**config.mk**
```make
export PLATFORM = ihp-sg13g2
export DESIGN_NAME = fetch_unit
export DESIGN_NICKNAME = d
export VERILOG_FILES = /design/src/rtl/fetch_unit.sv
export SDC_FILE = /design/constraint.sdc
export NUM_CORES = 1
export LEC_CHECK = 0
export BUFFER_PORTS_ARGS = -buffer_cell sg13g2_buf_2
export CAP_MARGIN = 20
export CORE_AREA = 20 20 85 95
export DETAILED_ROUTE_END_ITERATION = 10
export DIE_AREA = 0 0 105 115
export PLACE_DENSITY = 0.83
export SYNTH_ARGS = -nofsm -noshare
export SYNTH_HDL_FRONTEND = slang
export SYNTH_SLANG_ARGS = --single-unit
export TNS_END_PERCENT = 20
```
**constraint.sdc**
```tcl
create_clock -name clk -period 2.2 [get_ports clk]
set_input_delay 0.55 -clock clk [delete_from_list [all_inputs] [get_ports clk]]
set_output_delay 0.55 -clock clk [all_outputs]
set_load 0.05 [all_outputs]
```
**src/rtl/fetch_unit.sv**
```systemverilog
// Instruction-fetch front end: owns the PC, drives imem, handles boot/redirect/interrupt entry.
// Zero-latency pc->imem->instr path; pc_write_en=0 holds PC and outputs, a redirect overrides the hold.
module fetch_unit #(
   parameter logic [7:0] RESET_VEC_ADDR = 8'h00,
   parameter logic [7:0] INT_VEC_ADDR   = 8'h01
) (
   input  logic       clk,
   input  logic       rst,
   input  logic       pc_write_en,
   input  logic       redirect_valid,
   input  logic [7:0] redirect_pc,
   input  logic       int_req,
   output logic [7:0] imem_addr,
   input  logic [7:0] imem_data,
   output logic [7:0] pc_out,
   output logic [7:0] instr_out,
   output logic       if_valid,
   output logic       int_ack,
   output logic [7:0] int_ret_pc
);

   typedef enum logic [1:0] {
      ST_BOOT    = 2'd0,
      ST_RUN     = 2'd1,
      ST_INT_VEC = 2'd2
   } state_t;

   state_t     state_q, state_d;
   logic [7:0] pc_q, pc_d;
   logic       int_pending_q, int_pending_d;
   logic [7:0] int_ret_pc_q, int_ret_pc_d;
   logic       int_ack_q, int_ack_d;

   always_ff @(posedge clk) begin
      if (!rst) begin
         state_q       <= ST_BOOT;
         pc_q          <= 8'h00;
         int_pending_q <= 1'b0;
         int_ret_pc_q  <= 8'h00;
         int_ack_q     <= 1'b0;
      end else begin
         state_q       <= state_d;
         pc_q          <= pc_d;
         int_pending_q <= int_pending_d;
         int_ret_pc_q  <= int_ret_pc_d;
         int_ack_q     <= int_ack_d;
      end
   end

   always_comb begin
      state_d       = state_q;
      pc_d          = pc_q;
      int_pending_d = int_pending_q;
      int_ret_pc_d  = int_ret_pc_q;
      int_ack_d     = 1'b0;
      imem_addr     = pc_q;
      pc_out        = pc_q;
      instr_out     = 8'h00;
      if_valid      = 1'b0;

      case (state_q)
         ST_BOOT: begin
            imem_addr = RESET_VEC_ADDR;
            pc_d      = imem_data;
            state_d   = ST_RUN;
         end

         ST_RUN: begin
            instr_out     = imem_data;
            if_valid      = 1'b1;
            int_pending_d = int_pending_q | int_req;
            if (redirect_valid) begin
               pc_d = redirect_pc;
            end else if (int_pending_q && pc_write_en) begin
               // Current fetch is dropped; handler returns to this PC.
               int_ret_pc_d  = pc_q;
               int_ack_d     = 1'b1;
               int_pending_d = 1'b0;
               state_d       = ST_INT_VEC;
            end else if (pc_write_en) begin
               pc_d = pc_q + 8'd1;
            end
         end

         ST_INT_VEC: begin
            imem_addr     = INT_VEC_ADDR;
            pc_d          = imem_data;
            state_d       = ST_RUN;
            int_pending_d = int_pending_q | int_req;
            // An older branch resolving now moves the handler's return point.
            if (redirect_valid) begin
               int_ret_pc_d = redirect_pc;
            end
         end

         default: begin
            state_d = ST_BOOT;
         end
      endcase
   end

   assign int_ack    = int_ack_q;
   assign int_ret_pc = int_ret_pc_q;

endmodule

```
# After elaboration in Yosys (flattened, before gate mapping)
# Index checks and enable logic that the tools add are counted.
# word_totals
register_bits	20
input_bits	21
# classes
n_addsub	1
eq_ne	7
muxes	18
bitwise_logic	3
n_reduce_logical	9
# ops
op	n
$mux 8	7
$pmux 8 s2	3
$add 8x1->8 const B	1
$ne 2x2->1 const B	3
$ne 3x3->1 const B	2
$mux 1	4
$mux 2	2
$pmux 2 s2	1
$reduce_and 4->1	1
$reduce_bool 2->1	2
$reduce_and 3->1	1
$reduce_or 3->1	1
$eq 2x1->1 const B	1
$eq 2x2->1 const B	1
$logic_not 2->1	1
$not 1->1	2
$pmux 1 s2	1
$reduce_and 2->1	1
$reduce_or 2->1	1
$logic_and 1x1->1	1
$or 1x1->1	1

# Longest topological paths before layout
# Gate-level depths: netlist of run 1.
# logic_depth
word_depth	5
ltp_mapped	6
depth_no_buf	6

# Worst setup path before layout of run 1
# OpenSTA, ideal clock, no wires.
# synth_timing
path_kind	register -> output
start	reg state_q[1]
end	out instr_out[0]
t_arrival_ns	1.023
required_time_ns	1.650
path_slack_ns	0.627
path_stages_with_launch	5
cell_sequence	dfrbpq_1 nand2b_1 inv_1 buf_1 and2_1
# synth_between
elab_chain_cells	2
# synth_lines
element	line	rtl
start: declaration	28	state_t state_q, state_d;
start signal: assignment	42	state_q <= state_d;
$eq 2x1->1	61	case (state_q)
$mux 8	61	
end: declaration	16	output logic [7:0] instr_out,
# Every way passes these cells.

# Final worst setup path of run 1
# layout_timing
start	reg state_q[0]
end	out imem_addr[0]
# layout_between
elab_chain_cells	2
# layout_lines
element	line	rtl
$eq 2x2->1 or $logic_not 2->1 (tied branches)	61	
$pmux 8 s2 (*)	61	
end: declaration	13	output logic [7:0] imem_addr,
# Mark *: on every way between the ends. The rest lies on a longest branch, timed or not.

==> results.py, run 1 <==
metrics = {
    "min_path": {
        "min_from": "int_ret_pc[7]",
        "holdCritPathClass": "reg2reg",
    },
    "setup_path": {
        "critical_path_required_ps": 1650,
        "cp-startpoint": "state_q[0]",
        "r2r-start": "state_q[1]",
        "crit_fanout": 8,
        "regToRegSetupSlack_ps": 790,
        "cp-endpoint": "imem_addr[0]",
        "worst_setup_path_start_kind": "flop",
        "rr_worst_depth": 6,
        "r2r-end": "int_ret_pc[5]",
        "critPathArrivalTime_ps": 1240,
        "path_class": "reg2out",
        "end_kind": "output port",
    },
    "cts": {
        "cts_buffers": 5,
        "cts.sinks": 20,
        "holdBufCountCts": 0,
        "cts_buffer_depth": 2,
        "postCtsSetupRepairBufs": 0,
        "clk_pin_slew_ps": 40,
        "cts_root_buffer": "buf_4",
        "cts_htree_levels": 2,
        "cts_tree": "done",
        "cts_resized": 0,
        "clk_latency_ps": 190,
    },
    "logic_synthesis": {
        "yosysUniqueCellTypes": 24,
        "synth-seq-cells": 20,
        "avgSynthCellArea_um2": 14.2,
        "synth_area_um2": 2470,
        "yosysSeqAreaShare": 0.397,
        "synthTopCellsByArea": "dfrbpq_1 40%, o21ai_1 9.9%, and2_1 6.2%, nor3_2 5.3%, a21oi_1 5.1%",
        "ys.warnings.count": 1,
        "synthCells": 174,
        "synth_top_area_share": 0.397,
        "synth_area_leader_cell": "dfrbpq_1",
    },
    "global_routing": {
        "use_metal4": 0.00340,
        "track_usage": 0.0652,
        "globalRoutemetal3Util": 0.0988,
        "top_usage_layer": "Metal2",
        "grt_pass1_vias": 1356,
        "grt_max_degree": 9,
        "antenna_found_initial": 0,
        "grt-ovfl-total": 0,
        "grt_pass1_wl_um": 8320,
        "use_metal2": 0.170,
    },
    "sta": {
        "fmax_mhz": 558,
        "worst_pin_slew_ps": 380,
        "setup_viol": 0,
        "hold_violations": 0,
        "relSlewSlack": 0.848,
        "period_needed_ps": 1790,
        "rsz0062_at_grt": "no",
        "drv_fanout": 0,
        "fin_crit_sh": 0.815,
        "slew_violations": 0,
        "skew_ps": 5.22,
        "tns_ps": 0,
    },
    "floorplanning": {
        "tapCellCount": 0,
        "core-area_um2": 4650,
        "ios": 55,
        "die_w_um": 105,
        "num_rows": 19,
        "start_util": 0.531,
        "die_h_um": 115,
        "dieArea_um2": 12100,
    },
    "placement": {
        "portBuffers": 54,
        "hpwlAfterDp_um": 4710,
        "gp_congestion": 0.575,
    },
    "final_layout": {
        "fillers": 262,
        "nets": 279,
        "final_core_util": 0.684,
        "drive_gt1_frac": 0.301,
        "diodes": 0,
        "multi_input_area_um2": 1330,
        "area_growth_pct": 28.9,
        "regArea_um2": 980,
    },
    "drt": {
        "avgRoutedWirePerCell_um": 22.0,
        "drtIter0Drc": 87,
        "viasPerCell": 5.39,
        "wirelength_um": 5640,
        "dr.pass1.iters": 4,
        "drc": 0,
        "vias": 1380,
        "antenna_left": 0,
    },
    "pwr": {
        "vdd_ir_drop_max_mv": 2.01,
        "power_density_nw_per_um2": 270,
        "power_uw": 859,
        "leakagePower_uw": 0.104,
    },
    "run": {
        "max_cap_violations": 0,
    },
    "run_status": {
        "status": "complete, no violations",
    },
}
[how the worst min path moves through the flow]
stage | depth (start not counted) | endpoint
floorplan | 2 | int_pending_q
global placement | 2 | int_ret_pc[7]
detailed placement | 2 | int_ret_pc[6]
CTS | 2 | int_ret_pc[6]
global route | 2 | int_ret_pc[6]
finish | 2 | int_ret_pc[7]
[worst max-delay path, cell delays in order, from the launching register on]
cell and delay (ps):
dfrbpq_1 230, buf_1 180, buf_1 180, buf_1 170
a21o_1 140, buf_2 150
[per-stage QoR]
| stage | cells | area (um2) | worst slack, ps | hold slack [ps] |
|---|---|---|---|---|
| final | 256 | 3180 | 408 | 317 |
| after floorplan | 193 | 2610 | 627 | 314 |
| after detailed placement | 251 | 3110 | 512 | 309 |
| after CTS | 256 | 3180 | 405 | 321 |
| after global routing | 256 | 3180 | 292 | 329 |
| after global placement | 251 | 3110 | 563 | 305 |
[registers in the layout, summed over array words and instances, names as in the netlist]
name and cells:
int_pending_q 1, int_ret_pc 8, int_ack 1, state_q 2, pc_out 8
[layout by cell type (no fill, tap or decap)]
cell,count
xor2_1,1
and4_1,1
buf_1,11
buf_4,5
dfrbpq_1,20
a21oi_1,14
nand4_1,1
a22oi_1,3
inv_1,11
nor2_2,8
a21o_1,2
nand3_1,5
o21ai_1,27
a221oi_1,2
and2_1,17
buf_2,55
nand2_1,11
nor3_2,8
nor2_1,11
mux2_1,6
inv_8,1
tiehi,20
nand2b_1,3
nor2b_1,10
nor3_1,3
[cell type report]
class                      count  share of cell area
multi-input combinational    133               0.418
sequential                    20               0.308
timing repair buffer          66               0.182
tie                           20              0.0456
inverter                      12              0.0245
clock buffer                   5              0.0228
[cell usage after synthesis (all sizes together)]
cell type / instances
and2: 17
o21ai: 27
dfrbpq: 20
xor2: 1
nand2: 11
inv: 12
a22oi: 3
nand3: 5
and4: 1
nor2b: 10
a21oi: 14
buf: 8
a21o: 2
tiehi: 1
nor2: 19
mux2: 6
nor3: 11
a221oi: 2
nand2b: 3
nand4: 1
[per-layer routing]
metal   vias to the layer above  part of all wire  routed length [um]
Metal1                      751                 -                   -
Metal2                      595              0.52                2960
Metal3                       34              0.44                2500
Metal4                        0             0.032                 181
Metal5                        -                 0                   0
[kinds of logic after synthesis]
group	synth area share
AND/OR/NAND/NOR	0.303
multiplexers	0.0441
AO/OA/AOI/OAI	0.186
flip-flops	0.397
other	0.00294
XOR/XNOR	0.00588
buffers and inverters	0.0617
[power by group]
part           internal (uW)  switching (uW)  total, uW
Combinational           58.2             118        177
Clock                   83.4            74.1        158
Sequential               512            12.9        524
(Power assumes the default switching activity.)
==> inputs of run 2 (changes only) <==
CORE_AREA = 20 20 91 101   (was 20 20 85 95)
DIE_AREA = 0 0 111 121   (was 0 0 105 115)
PLACE_DENSITY = 0.74   (was 0.83)
clock period = 1.49 ns   (was 2.2 ns; I/O delays follow)
==> run 2 against run 1 <==
Clock power rose by 53%. Routed wire length is 4.9% higher. Die area grew 11%. Via count grew 3.8%. Critical path depth unchanged. Highest routed layer unchanged. Largest power group unchanged. Combinational power grew 48%. Non-clock buffer count increased by 5. First-iteration DRC count grew 2.3%. Core utilization is 7.9 points lower. Register-to-register slack lost 520 ps.
==> results.py, run 2 (synthesis results as in run 1) <==
metrics = {
    "floorplanning": {
        "tapCellCount": 0,
        "num_rows": 20,
        "dieArea_um2": 13400,
        "ios": 55,
        "die_h_um": 121,
        "start_util": 0.463,
        "core-area_um2": 5330,
        "die_w_um": 111,
    },
    "final_layout": {
        "area_growth_pct": 30.6,
        "stdcell_area_um2": 3230,
        "nets": 284,
        "fillers": 319,
        "mostFrequentLayoutCells": "57 x buf_2, 27 x o21ai_1, 20 x dfrbpq_1, 20 x tiehi, 17 x and2_1",
        "diodes": 0,
        "drive_gt1_frac": 0.307,
        "final_common_cell": "buf_2",
    },
    "drt": {
        "drtIter0Drc": 89,
        "vias": 1432,
        "wirelength_um": 5920,
        "route.layer.metal2.wl_um": 2810,
        "antenna_left": 0,
        "viasPerCell": 5.49,
        "route.metal4.wl_um": 180,
        "dr_wl_metal3_um": 2930,
        "drc": 0,
        "dr.pass1.iters": 4,
        "avgRoutedWirePerCell_um": 22.7,
    },
    "placement": {
        "hpwlAfterDp_um": 4920,
        "dpl-instance-area_um2": 3150,
        "place_ws_ps": 136,
        "portBuffers": 54,
        "gp_congestion": 0.547,
    },
    "global_routing": {
        "grt_pass1_vias": 1468,
        "track_usage": 0.0633,
        "grt-ovfl-total": 0,
        "antenna_found_initial": 0,
        "grt_max_degree": 9,
        "grt_pass1_wl_um": 9220,
    },
    "sta": {
        "rsz0062_at_grt": "no",
        "setup_slack_ps": 88.8,
        "hold_violations": 0,
        "worst_pin_slew_ps": 229,
        "skew_ps": 7.17,
        "fin_crit_sh": 0.940,
        "setup_viol": 0,
        "period_needed_ps": 1400,
        "relSlewSlack": 0.909,
        "tns_ps": 0,
        "drv_fanout": 0,
        "fmax_mhz": 714,
        "slew_violations": 0,
    },
    "cts": {
        "cts_root_buffer": "buf_4",
        "cts_resized": 0,
        "postCtsSetupRepairBufs": 0,
        "cts_tree": "done",
        "cts_buffer_depth": 2,
        "cts_htree_levels": 2,
        "clk_pin_slew_ps": 40,
        "cts.sinks": 20,
        "holdBufCountCts": 0,
        "clk_latency_ps": 190,
        "cts_buffers": 5,
    },
    "setup_path": {
        "crit_fanout": 8,
        "end_kind": "output port",
        "critical_path_required_ps": 1120,
        "worst_setup_path_start_kind": "flop",
        "critPathArrivalTime_ps": 1030,
        "path_class": "reg2out",
    },
    "pwr": {
        "power_density_nw_per_um2": 397,
        "p_seq_frac": 0.607,
        "internal_power_uw": 967,
        "clock_power_share": 0.188,
        "swShare": 0.244,
        "combPwrFrac": 0.205,
        "vdd_ir_drop_max_mv": 1.60,
        "power_switching_uw": 313,
        "leakagePower_uw": 0.145,
    },
    "run": {
        "max_cap_violations": 0,
    },
    "min_path": {
        "holdCritPathClass": "reg2reg",
    },
    "run_status": {
        "status": "complete, no violations",
    },
}
[run 2: cell types whose count changed in the layout (fill, tap and decap cells not counted)]
cell   change
buf_1      +3
buf_2      +2
inv_1      -1
inv_2      +1
[run 2: power groups by stage]
stage	Combinational, uW	Clock [uW]	Sequential [uW]
final	262	241	776
after global placement	260	0	784
after detailed placement	261	0	784
after global routing	283	269	779
after CTS	262	249	776
after floorplan	139	0	815
[run 2: layout make-up]
type                       instances  area, um2  area share
multi-input combinational        133       1330       0.412
tie                               20        145      0.0450
sequential                        20        980       0.304
timing repair buffer              71        619       0.192
inverter                          12       79.8      0.0247
clock buffer                       5       72.6      0.0225
[run 2: layer usage]
layer   track usage  vias to the layer above  part of all wire
Metal5            0                        -                 0
Metal2        0.155                      623              0.47
Metal1            -                      766                 -
Metal3        0.105                       43              0.49
Metal4            0                        0             0.030
[run 2: through the flow]
step	utilization	hold slack (ps)	instances	total power, uW
after CTS	0.604	321	261	1290
after detailed placement	0.590	310	256	1050
after global placement	0.590	304	256	1040
after floorplan	-	314	193	954
final	0.605	316	261	1280
after global routing	0.605	336	261	1330
[run 2: critical path: stages (launching register included)]
cell and delay, ps:
dfrbpq_1 250, nand2b_1 130, inv_2 80, buf_2 140, and2_1 100, buf_2 140
[run 2: path summary, 6_finish.rpt]
kind | slack (ps) | from | end | cells past startpoint
max | 90 | state_q[1] | instr_out[4] | 5
min | 320 | int_ret_pc[3] | int_ret_pc[3] | 2
max reg2reg | 270 | state_q[1] | int_ret_pc[4] | 6
min reg2reg | 320 | int_ret_pc[3] | int_ret_pc[3] | 2
==> inputs of run 3 (changes only) <==
CORE_AREA = 24 24 95 105   (was 20 20 91 101)
DIE_AREA = 0 0 119 129   (was 0 0 111 121)
==> run 3 against run 2 <==
Register-to-register slack improved by 20 ps. Sequential power barely moved. Clock power shrank 3%. Total power shrank 0.33%. Maximum frequency rose by 0.39%. Critical path depth stayed put. Non-clock buffer count rose by 1. Flip-flop and latch count is the same. Cell count up 0.38%. Design area rose by 0.51%. Hold slack improved by 0.67 ps. Global-route usage decreased by 0.66 points. Critical path type unchanged. Critical endpoint is now instr_out[0].
==> results.py, run 3 (synthesis results as in run 1) <==
metrics = {
    "run_status": {
        "status": "complete, no violations",
    },
    "final_layout": {
        "final_cells": 262,
        "area_growth_pct": 31.3,
        "multi_input_area_um2": 1330,
        "stdcell_area_um2": 3240,
        "drive_gt1_frac": 0.302,
        "final_common_cell": "buf_2",
        "regArea_um2": 980,
        "mostFrequentLayoutCells": "54 x buf_2, 27 x o21ai_1, 20 x dfrbpq_1, 20 x tiehi, 17 x and2_1",
        "diodes": 0,
        "fillers": 304,
        "nets": 285,
    },
    "sta": {
        "setup_viol": 0,
        "worst_pin_slew_ps": 280,
        "drv_fanout": 0,
        "rsz0062_at_grt": "no",
        "tns_ps": 0,
        "fin_crit_sh": 0.937,
        "skew_ps": 1.45,
        "hold_violations": 0,
        "slew_violations": 0,
        "relSlewSlack": 0.888,
        "fmax_mhz": 716,
        "period_needed_ps": 1400,
    },
    "placement": {
        "hpwlAfterDp_um": 5120,
        "gp_congestion": 0.535,
        "dpl-instance-area_um2": 3160,
        "dp.cells": 257,
        "portBuffers": 54,
    },
    "global_routing": {
        "track_usage": 0.0566,
        "top_usage_layer": "Metal2",
        "grt_max_degree": 9,
        "use_metal4": 0,
        "globalRoutemetal3Util": 0.0975,
        "grt_pass1_wl_um": 9390,
        "antenna_found_initial": 0,
        "use_metal2": 0.133,
        "grt_pass1_vias": 1502,
        "grt-ovfl-total": 0,
    },
    "cts": {
        "clk_pin_slew_ps": 40,
        "cts_buffer_depth": 2,
        "cts_tree": "done",
        "cts_root_buffer": "buf_4",
        "clk_latency_ps": 180,
        "cts_buffers": 5,
        "cts.sinks": 20,
        "cts_htree_levels": 2,
    },
    "run": {
        "max_cap_violations": 0,
    },
    "pwr": {
        "power_density_nw_per_um2": 393,
        "leakagePower_uw": 0.146,
        "swShare": 0.241,
        "vdd_ir_drop_max_mv": 7.72,
        "combPwrFrac": 0.209,
        "internal_power_uw": 968,
        "p_seq_frac": 0.608,
        "power_switching_uw": 307,
        "clock_power_share": 0.183,
    },
    "drt": {
        "antenna_left": 0,
        "drc": 0,
        "viasPerCell": 5.43,
        "wirelength_um": 6130,
        "dr.pass1.iters": 4,
        "vias": 1422,
        "drtIter0Drc": 86,
        "avgRoutedWirePerCell_um": 23.4,
    },
    "setup_path": {
        "critical_path_required_ps": 1120,
        "worst_setup_path_start_kind": "flop",
        "end_kind": "output port",
        "path_class": "reg2out",
        "crit_fanout": 8,
        "critPathArrivalTime_ps": 1020,
    },
    "floorplanning": {
        "tapCellCount": 0,
        "ios": 55,
        "die_h_um": 129,
        "core-area_um2": 5330,
        "num_rows": 20,
        "start_util": 0.463,
        "dieArea_um2": 15400,
        "die_w_um": 119,
    },
    "min_path": {
        "holdCritPathClass": "reg2reg",
    },
}
run 3: critical path: stages (launching register included):
cell	delay, ps
dfrbpq_1	240
nand2b_1	130
inv_2	90
buf_4	140
and2_1	90
buf_2	140
run 3: routing by layer:
metal | up-vias | wire length (um)
Metal5 | - | 0
Metal3 | 31 | 3050
Metal1 | 771 | -
Metal2 | 620 | 2910
Metal4 | 0 | 171
run 3: final cells by class:
class / count / area share
clock buffers: 5 / 0.0224
tie cells: 20 / 0.0448
inverters: 12 / 0.0246
multi-input cells: 133 / 0.410
repair buffers: 72 / 0.196
flip-flops and latches: 20 / 0.302
run 3: path summary, 6_finish.rpt:
kind | start | endpoint | slack (ps) | cells after the start
worst max-delay path | state_q[1] | instr_out[0] | 90 | 5
worst min-delay path | int_ret_pc[2] | int_ret_pc[2] | 320 | 2
worst min register to register | int_ret_pc[2] | int_ret_pc[2] | 320 | 2
worst max register to register | state_q[1] | int_ret_pc[4] | 290 | 6
run 3: metrics by stage:
step	utilization	setup slack [ps]	total power (uW)	hold WS, ps
4_1_cts	0.606	17.5	1280	318
6_report	0.608	94.2	1280	317
3_3_place_gp	0.593	204	1050	304
2_1_floorplan	-	95.0	954	314
5_1_grt	0.608	9.82	1330	343
3_5_place_dp	0.593	155	1050	305
run 3: what timing repair did:
item	4_1_cts	5_1_grt
hold buffers	0	0
endpoints found under the setup margin	0	6
gates resized for setup	0	2
setup buffers	0	0
run 3: power groups by stage:
stage / sequential, uW / clock [uW] / combinational (uW)
after floorplan: 815 / 0 / 139
after global placement: 783 / 0 / 263
after detailed placement: 783 / 0 / 265
after CTS: 775 / 243 / 266
after global routing: 778 / 267 / 289
final: 775 / 233 / 267
